File: src/rtl/multicycle_ctrl.sv
// Moore control FSM for the multicycle MIPS datapath.
// Optional memory wait states: define CTRL_MEM_WAIT_EN.
module multicycle_ctrl #(
  parameter int OPC_WIDTH   = 6,
  parameter int STATE_WIDTH = 4
) (
  input  logic                   Clk,
  input  logic                   Reset_n,
  input  logic [OPC_WIDTH-1:0]   Opcode,
  input  logic                   Zero,
`ifdef CTRL_MEM_WAIT_EN
  input  logic                   MemReady,
`endif
  output logic                   PCEn,
  output logic                   IorD,
  output logic                   MemRead,
  output logic                   MemWrite,
  output logic                   IRWrite,
  output logic                   MemtoReg,
  output logic                   RegDst,
  output logic                   RegWrite,
  output logic                   ALUSrcA,
  output logic [1:0]             ALUSrcB,
  output logic [1:0]             ALUOp,
  output logic [1:0]             PCSource,
  output logic                   InstrDone,
  output logic                   IllegalOp,
  output logic [STATE_WIDTH-1:0] State
);

  typedef enum logic [STATE_WIDTH-1:0] {
    S_IDLE,
    S_FETCH,
    S_DECODE,
    S_MEMADR,
    S_MEMRD,
    S_MEMWB,
    S_MEMWR,
    S_EXEC,
    S_RWB,
    S_BRANCH,
    S_JUMP,
    S_ADDIEX,
    S_ADDIWB
  } state_e;

  localparam logic [OPC_WIDTH-1:0] OP_R    = OPC_WIDTH'(6'b000000);
  localparam logic [OPC_WIDTH-1:0] OP_J    = OPC_WIDTH'(6'b000010);
  localparam logic [OPC_WIDTH-1:0] OP_BEQ  = OPC_WIDTH'(6'b000100);
  localparam logic [OPC_WIDTH-1:0] OP_ADDI = OPC_WIDTH'(6'b001000);
  localparam logic [OPC_WIDTH-1:0] OP_LW   = OPC_WIDTH'(6'b100011);
  localparam logic [OPC_WIDTH-1:0] OP_SW   = OPC_WIDTH'(6'b101011);

  state_e               state_q, state_d;
  logic [OPC_WIDTH-1:0] opc_q, opc_d;
  logic                 mem_rdy;
  logic                 op_mem, op_r, op_beq, op_j, op_addi, op_ok;
  logic                 pc_write, pc_write_cond;

`ifdef CTRL_MEM_WAIT_EN
  assign mem_rdy = MemReady;
`else
  assign mem_rdy = 1'b1;
`endif

  assign op_mem  = (Opcode == OP_LW) || (Opcode == OP_SW);
  assign op_r    = (Opcode == OP_R);
  assign op_beq  = (Opcode == OP_BEQ);
  assign op_j    = (Opcode == OP_J);
  assign op_addi = (Opcode == OP_ADDI);
  assign op_ok   = op_mem | op_r | op_beq | op_j | op_addi;

  always_comb begin
    state_d = state_q;
    opc_d   = opc_q;
    case (state_q)
      S_IDLE:   state_d = S_FETCH;
      S_FETCH:  if (mem_rdy) state_d = S_DECODE;
      S_DECODE: begin
        opc_d = Opcode;
        unique case (1'b1)
          op_mem:  state_d = S_MEMADR;
          op_r:    state_d = S_EXEC;
          op_beq:  state_d = S_BRANCH;
          op_j:    state_d = S_JUMP;
          op_addi: state_d = S_ADDIEX;
          default: state_d = S_FETCH;
        endcase
      end
      S_MEMADR: state_d = (opc_q == OP_SW) ? S_MEMWR : S_MEMRD;
      S_MEMRD:  if (mem_rdy) state_d = S_MEMWB;
      S_MEMWB:  state_d = S_FETCH;
      S_MEMWR:  if (mem_rdy) state_d = S_FETCH;
      S_EXEC:   state_d = S_RWB;
      S_RWB:    state_d = S_FETCH;
      S_BRANCH: state_d = S_FETCH;
      S_JUMP:   state_d = S_FETCH;
      S_ADDIEX: state_d = S_ADDIWB;
      S_ADDIWB: state_d = S_FETCH;
      default:  state_d = S_IDLE;
    endcase
  end

  always_ff @(posedge Clk) begin
    if (!Reset_n) begin
      state_q <= S_IDLE;
      opc_q   <= '0;
    end else begin
      state_q <= state_d;
      opc_q   <= opc_d;
    end
  end

  // Moore decode; only FETCH/MEMWR strobes see MemReady in wait builds
  always_comb begin
    pc_write      = 1'b0;
    pc_write_cond = 1'b0;
    IorD          = 1'b0;
    MemRead       = 1'b0;
    MemWrite      = 1'b0;
    IRWrite       = 1'b0;
    MemtoReg      = 1'b0;
    RegDst        = 1'b0;
    RegWrite      = 1'b0;
    ALUSrcA       = 1'b0;
    ALUSrcB       = 2'b00;
    ALUOp         = 2'b00;
    PCSource      = 2'b00;
    InstrDone     = 1'b0;
    IllegalOp     = 1'b0;
    case (state_q)
      S_FETCH: begin
        MemRead  = 1'b1;
        IRWrite  = mem_rdy;
        ALUSrcB  = 2'b01;
        pc_write = mem_rdy;
      end
      S_DECODE: begin
        ALUSrcB   = 2'b11;
        IllegalOp = !op_ok;
      end
      S_MEMADR: begin
        ALUSrcA = 1'b1;
        ALUSrcB = 2'b10;
      end
      S_MEMRD: begin
        MemRead = 1'b1;
        IorD    = 1'b1;
      end
      S_MEMWB: begin
        RegWrite  = 1'b1;
        MemtoReg  = 1'b1;
        InstrDone = 1'b1;
      end
      S_MEMWR: begin
        MemWrite  = 1'b1;
        IorD      = 1'b1;
        InstrDone = mem_rdy;
      end
      S_EXEC: begin
        ALUSrcA = 1'b1;
        ALUOp   = 2'b10;
      end
      S_RWB: begin
        RegWrite  = 1'b1;
        RegDst    = 1'b1;
        InstrDone = 1'b1;
      end
      S_BRANCH: begin
        ALUSrcA       = 1'b1;
        ALUOp         = 2'b01;
        pc_write_cond = 1'b1;
        PCSource      = 2'b01;
        InstrDone     = 1'b1;
      end
      S_JUMP: begin
        pc_write  = 1'b1;
        PCSource  = 2'b10;
        InstrDone = 1'b1;
      end
      S_ADDIEX: begin
        ALUSrcA = 1'b1;
        ALUSrcB = 2'b10;
      end
      S_ADDIWB: begin
        RegWrite  = 1'b1;
        InstrDone = 1'b1;
      end
      default: ;
    endcase
  end

  assign PCEn  = pc_write | (pc_write_cond & Zero);
  assign State = state_q;

endmodule

File: config.mk
export PLATFORM = ihp-sg13g2
export DESIGN_NAME = multicycle_ctrl
export DESIGN_NICKNAME = d
export VERILOG_FILES = /design/src/rtl/multicycle_ctrl.sv
export SDC_FILE = /design/constraint.sdc
export NUM_CORES = 1
export LEC_CHECK = 0
export ABC_AREA = 1
export BUFFER_PORTS_ARGS = -buffer_cell sg13g2_buf_2
export CAP_MARGIN = 20
export CORE_AREA = 24 24 87 90
export DETAILED_ROUTE_END_ITERATION = 12
export DIE_AREA = 0 0 111 114
export GPL_TIMING_DRIVEN = 0
export PLACE_DENSITY_LB_ADDON = 0.3
export RECOVER_POWER = 50
export SYNTH_ARGS = -nofsm -noshare
export SYNTH_HDL_FRONTEND = slang
export SYNTH_SLANG_ARGS = --single-unit
export TNS_END_PERCENT = 20
File: constraint.sdc
create_clock -name Clk -period 1 [get_ports Clk]
set_input_delay 0.15 -clock Clk [delete_from_list [all_inputs] [get_ports Clk]]
set_output_delay 0.15 -clock Clk [all_outputs]
set_load 0.02 [all_outputs]
# Yosys cells after proc, flatten, opt, wreduce, memory -nomap -nowiden
# Index checks and enable logic that the tools add are counted.
# word_totals
ff_bits	10
latch_bits	0
mem_bits_rw	0
romBits	0
in_bits	9
out_inout_bits	21
wordCells	56
mem_count	0
# op_classes
n_addsub	0
multipliers	0
n_div	0
n_lt_le_gt_ge	0
eq_ne	18
shifts	0
muxes	18
n_bitwise	6
reduce_logical	12
# op_table
op	n
$pmux 4 s7	1
$eq 4x4->1 const B	5
$pmux 4 s5	1
$eq 6x6->1 const B	3
$eq 4x3->1 const B	4
$mux 1	12
$eq 4x2->1 const B	2
$pmux 2 s2	2
$reduce_or 2->1	4
$reduce_or 7->1	1
$eq 6x2->1 const B	1
$eq 6x3->1 const B	1
$eq 6x4->1 const B	1
$logic_not 6->1	1
$pmux 2 s3	1
$reduce_or 6->1	1
$or 1x1->1	5
$eq 4x1->1 const B	1
$logic_not 4->1	1
$reduce_or 4->1	1
$reduce_or 3->1	1
$mux 2	1
$and 1x1->1	1
$logic_not 1->1	1
$logic_or 1x1->1	1

# Depth between registers and ports, before layout
# Gate-level depths: netlist (run 1).
# depth
word_depth	8
ltp_mapped	7
mapped_depth_nobuf	7

# Worst setup path after synthesis (run 1)
# Ideal clock, no wire load.
# synth_path
kind	reg-to-output
from	reg state_q[0] (netlist: State[0])
to	out InstrDone
t_arrival_ps	868
required_ps	850
setup_slack_ps	-18
path_stages_with_launch	5
n_path_buf	0
cell_sequence	dfrbpq_1 -> nand2_2 -> o21ai_1 -> nor3_2 -> inv_1
# synth_between
elab_chain_len	3
word_cells_on_any_way	8
cone_classes	eq/ne (6); mux (1); reduce/logical (1)
# synth_rtl
item	line	rtl
start: declaration	54	state_e state_q, state_d;
start signal: assignment	109	state_q <= state_d;
$eq 4x4->1 / $eq 4x3->1 (equally long branches)	131	case (state_q)
$reduce_or 6->1 (no line) (*)	--	
$mux 1 (*)	131	
end: declaration	26	output logic InstrDone,
# Mark *: on every way between the ends. The rest lies on a longest branch, timed or not.

# Final worst setup path (run 1)
# layout_path
from	reg state_q[0] (netlist: State[0])
to	out PCEn
# layout_between
elab_chain_len	4
word_cells_on_any_way	8
cone_classes	eq/ne (3); mux (2); bitwise (2); reduce/logical (1)
# layout_rtl
item	line	rtl
$eq 4x4->1 / $eq 4x1->1 (equally long branches)	131	
$reduce_or 2->1 (no line) / $mux 1 (equally long branches)	--	
$mux 1 / $and 1x1->1 (equally long branches)	131, 193	
$or 1x1->1 (*)	193	assign PCEn = pc_write | (pc_write_cond & Zero);
end: declaration	14	output logic PCEn,
# Marked as above.

==> results.toml, run 1 <==
[clock_tree]
cts_buffers = 3
cts_max_level = 1
cts_hold_buf = 0
cts.sinks = 10
cts_buffer_depth = 2
ctsRootBufferMaster = "buf_2"
clk_pin_slew_ns = 0.07
cts_tree = "done"
clk_latency_ns = 0.17

[placement]
postPlaceCellArea_um2 = 1660
portBuffers = 29
dp.cells = 145
dp_hpwl_um = 2670
routabilityCongestion = 0.559

[global_route]
grt_max_degree = 8
antenna_found_initial = 0
grt_pass1_wl_um = 5570
grt_pass1_vias = 878
grt-ovfl-total = 0
grt_usage = 0.0408

[power_and_ir_drop]
ir_worst_vdd_uv = 5350
p_leak_nw = 120
power.density_nw_per_um2 = 508

[status]
run_status = "finished, violations left"
violations = "negative setup slack"

[yosys]
yosys.area.top_type = "dfrbpq_1"
synth_common_cells = "14 x nand2_1, 13 x inv_1, 12 x nor2_1, 10 x a21oi_1, 10 x dfrbpq_1"
netlist.area_leader.share = 0.371
syn_inst = 106
netlist_area_um2 = 1320
synth_cell_type_count = 21
ys.flop_type = "dfrbpq_1"
seq_area_frac_synth = 0.371
synth.most_common_cell = "nand2_1"
synth_area_leaders = "dfrbpq_1 37%, nand2_1 7.7%, a21oi_1 6.9%"
synth.avg_cell_area_um2 = 12.5
yosysWarnings = 1
ys_ff_latch = 10

[die]
coreArea_um2 = 3800
tap_cells = 0
die_width_um = 111
dieArea_um2 = 12700
std_cell_rows = 16
ios = 30
die_h_um = 114
start_util = 0.347

[detailed_routing]
drt_wl_total_um = 3660
drcViolationCount = 0
wl_metal2_um = 1970
drtIter0Drc = 59
wire_per_inst_um = 21.7
vias_per_cell = 5.11
dr_total_vias = 863
wl_metal4_um = 65
dr.pass1.iters = 4
dr_wl_metal3_um = 1630
ant_nets = 0

[layout]
diodes = 0
area_growth_pct = 56.2
final_cells = 169
drive_above_1_share = 0.473
fin_util = 0.542
finalNetCount = 179
fin_area_um2 = 2060

[setup_path]
crit_path_start_kind = "flop"
critical_path_class = "flop to output port"
cp.required_ns = 0.85
path_max_fanout = 4
critPathArrivalTime_ns = 0.99
endpoint_kind = "output port"

[sta]
drv_fanout = 0
tightest_slew_ns = 0.256
hold_viol_final = 0
finalSetupViolations = 15
fin_ws_ns = -0.142
max_freq_mhz = 876
fin_skew_ns = 0.00595
period_minus_slack_ns = 1.14
slew_viol_final = 0
rsz0062_at_grt = "yes"
period_share = 1.14
hold_ws_ns = 0.168
slew_headroom = 0.898
setup_tns_ns = -1.14

[job]
cap_violations = 0

[hold_path]
hold_class = "primary input to flop"
==> critical path: stages (launching register included) <==
cell	delay, ns
dfrbpq_2	0.21
buf_8	0.08
nand2_2	0.07
inv_2	0.04
nand3_1	0.16
inv_2	0.07
nand2_1	0.05
nand3_1	0.04
buf_2	0.10
==> state kept, by name (all words and copies together), names as in the netlist <==
register,count
State,4
opc_q,6
==> per-layer routing <==
metal	up-vias	global-route usage	part of all wire
Metal2	386	0.106	0.54
Metal1	457	-	-
Metal3	20	0.0631	0.44
Metal4	0	0	0.018
Metal5	-	0	0
==> report_power, final <==
part           internal [mW]  switching, mW  total, mW
Sequential             0.581         0.0141      0.595
Combinational          0.135          0.158      0.293
Clock                 0.0710         0.0885      0.160
Total                  0.787          0.260       1.05
==> per-stage QoR <==
stage | setup WS [ns] | total power, mW
3_5_place_dp | -0.167 | 0.819
4_1_cts | -0.0976 | 1.04
3_3_place_gp | -0.0141 | 0.814
2_1_floorplan | 0.0222 | 0.736
5_1_grt | -0.243 | 1.11
6_report | -0.142 | 1.05
==> kinds of logic (layout without fill, tap and decap cells) <==
kind of cell,Yosys count,in the layout,synth area share
and+or+nand+nor,57,57,0.391
buffers and inverters,19,73,0.0975
other,1,10,0.00549
DFF,10,10,0.371
AOI/OAI and AO/OA,19,19,0.135
==> layout by cell type (no fill, tap or decap), types with 2 or more instances in the layout <==
cell type	netlist	routed
nor2_2	6	8
dfrbpq_1	10	6
nor2b_1	4	2
buf_2	0	34
dfrbpq_2	0	4
a21oi_2	1	2
buf_8	0	8
a21oi_1	10	9
nand3_1	8	8
nand2b_1	2	2
nor2_1	12	10
buf_1	1	13
nand2_1	14	11
inv_1	13	10
nand2_2	5	8
tiehi	1	10
nor3_2	1	3
inv_4	2	3
nor2b_2	2	4
o21ai_1	8	8
inv_2	2	4
==> repair_timing <==
action                                  in CTS  in global routing
setup buffers                               20                  5
pin swaps                                    7                  7
gates resized for setup                     20                 17
endpoints found under the setup margin      14                 27
==> final timing paths <==
kind              slack [ns]               endpoint  cells past startpoint             startpoint
setup reg to reg        0.03  opc_q[5]$_SDFFE_PN0P_                      8    State[0]$_SDFF_PN0_
hold reg to reg         0.30  opc_q[3]$_SDFFE_PN0P_                      2  opc_q[3]$_SDFFE_PN0P_
hold / removal          0.17  opc_q[1]$_SDFFE_PN0P_                      3              Opcode[1]
setup / recovery       -0.14                   PCEn                      8    State[0]$_SDFF_PN0_
==> area by class of cell <==
type,count,area (µm²)
clock buffers,4,34.5
plain buffers,2,32.7
multi-input cells,76,740
tie cells,10,72.6
flip-flops and latches,10,497
repair buffers,50,570
inverters,17,116
fillers,244,1740
(Power assumes the default switching activity.)
==> run 2: changes to the inputs <==
--- a/config.mk
+++ b/config.mk
@@ -12,9 +12,9 @@
 export DETAILED_ROUTE_END_ITERATION = 12
 export DIE_AREA = 0 0 111 114
 export GPL_TIMING_DRIVEN = 0
-export PLACE_DENSITY_LB_ADDON = 0.3
+export PLACE_DENSITY = 0.62
 export RECOVER_POWER = 50
 export SYNTH_ARGS = -nofsm -noshare
 export SYNTH_HDL_FRONTEND = slang
 export SYNTH_SLANG_ARGS = --single-unit
-export TNS_END_PERCENT = 20
+export TNS_END_PERCENT = 100
==> run 2 against run 1 <==
Net effect:
- the run still ends with negative setup slack unresolved
- non-clock buffer count increased by 1
- register-to-register slack got worse by 0.02 ns
- clock skew about the same
- combinational power about the same
- cell area up 0.35%
- flip-flop and latch count unchanged
- critical path depth unchanged
- core utilization up 0.19 points
- setup slack improved by 0.029 ns
- worst hold slack better by 0.017 ns
- largest power group unchanged
==> results.toml, run 2 (synthesis results as in run 1) <==
[setup_path]
crit_path_start_kind = "flop"
r2r_start = "State[0]$_SDFF_PN0_"
critical_path_class = "flop to output port"
slowest_delay_ns = 0.21
path_cells = "buf_8 > nand2_2 > inv_2 > nand3_1 > nand2_1 > nor3_2 > inv_2 > buf_8"
cp.required_ns = 0.85
critical_path.startpoint = "State[0]$_SDFF_PN0_"
path_max_fanout = 3
critPathArrivalTime_ns = 0.96
endpoint_kind = "output port"
cpMaxStageDelayCell = "dfrbpq_2"

[layout]
final_cells = 170
largest_reg_flops = 6
final_cell_mix = "35 x buf_2, 12 x nand2_1, 11 x buf_1"
fillers = 220
drive_above_1_share = 0.476
top_register = "opc_q"
finalNetCount = 180
final_common_cell = "buf_2"
fin_area_um2 = 2070
fin_util = 0.544
diodes = 0
area_growth_pct = 56.7

[placement]
dp_hpwl_um = 2750
postPlaceCellArea_um2 = 1660
dp.cells = 145
routabilityCongestion = 0.562
portBuffers = 29

[sta]
max_freq_mhz = 898
tightest_slew_ns = 0.255
drv_fanout = 0
slew_headroom = 0.898
slew_viol_final = 0
period_minus_slack_ns = 1.11
hold_viol_final = 0
rsz0062_at_grt = "yes"
fin_ws_ns = -0.113
hold_ws_ns = 0.185
finalSetupViolations = 12
period_share = 1.11
fin_skew_ns = 0.00559

[global_route]
grt_max_degree = 9
grt_pass1_wl_um = 5510
grt_usage = 0.0392
antenna_found_initial = 0
grt_pass1_vias = 906
grt-ovfl-total = 0

[detailed_routing]
ant_nets = 0
wire_per_inst_um = 21.1
wl_metal4_um = 21
vias_per_cell = 5.16
drt_wl_total_um = 3590
dr_wl_metal3_um = 1760
wl_metal2_um = 1810
drtIter0Drc = 73
drcViolationCount = 0
dr_total_vias = 878
dr.pass1.iters = 4

[power_and_ir_drop]
power.density_nw_per_um2 = 506
p_leak_nw = 125
ir_worst_vdd_uv = 8450
power.total_mw = 1.05

[clock_tree]
cts_hold_buf = 0
clk_pin_slew_ns = 0.06
cts.sinks = 10
clk_latency_ns = 0.16
cts_max_level = 1
cts_tree = "done"
cts_buffer_depth = 2
cts_buffers = 3
ctsRootBufferMaster = "buf_2"

[die]
ios = 30
start_util = 0.347
coreArea_um2 = 3800
std_cell_rows = 16
die_h_um = 114
die_width_um = 111
dieArea_um2 = 12700
tap_cells = 0

[status]
violations = "negative setup slack"
run_status = "finished, violations left"

[job]
cap_violations = 0

[hold_path]
min-delay-start = "Opcode[1]"
hold_class = "primary input to flop"
[run 2: power breakdown]
group | internal [mW] | switching [mW]
clock | 0.0709 | 0.0851
sequential | 0.581 | 0.0138
combinational | 0.140 | 0.156
[run 2: worst max-delay path, delay by kind of cell, from the launching register on]
| family | cells | cell delay (ns) |
|---|---|---|
| buf+inv | 4 | 0.24 |
| flops | 1 | 0.21 |
| simple gates | 4 | 0.35 |
[run 2: layer usage]
metal,track usage,share of wire
Metal2,0.0899,0.50
Metal3,0.0693,0.49
Metal4,0,0.0059
Metal5,0,0
[run 2: cell type report]
class / instances / area (µm²) / area share
sequential: 10 / 497 / 0.240
multi-input combinational: 76 / 733 / 0.354
clock buffer: 4 / 34.5 / 0.0167
timing repair buffer: 51 / 590 / 0.285
inverter: 17 / 120 / 0.0578
buffer: 2 / 23.6 / 0.0114
tie: 10 / 72.6 / 0.0351
[run 2: metrics by stage]
stage | worst slack [ns] | setup TNS (ns)
2_1_floorplan | 0.0222 | 0
3_3_place_gp | -0.0126 | -0.0126
3_5_place_dp | -0.156 | -0.221
4_1_cts | -0.113 | -0.673
5_1_grt | -0.193 | -1.92
6_report | -0.113 | -0.787
[run 2: timing repair]
item | CTS | global route
setup endpoints to repair | 15 | 18
gates resized for setup | 12 | 21
pin swaps | 7 | 2
setup buffers | 15 | 7
[run 2: path summary, 6_finish.rpt]
path	slack, ns	endpoint	depth (start not counted)
min	0.18	opc_q[1]$_SDFFE_PN0P_	3
max	-0.11	InstrDone	8
min reg2reg	0.29	opc_q[4]$_SDFFE_PN0P_	2
max reg2reg	0.01	State[1]$_SDFF_PN0_	8
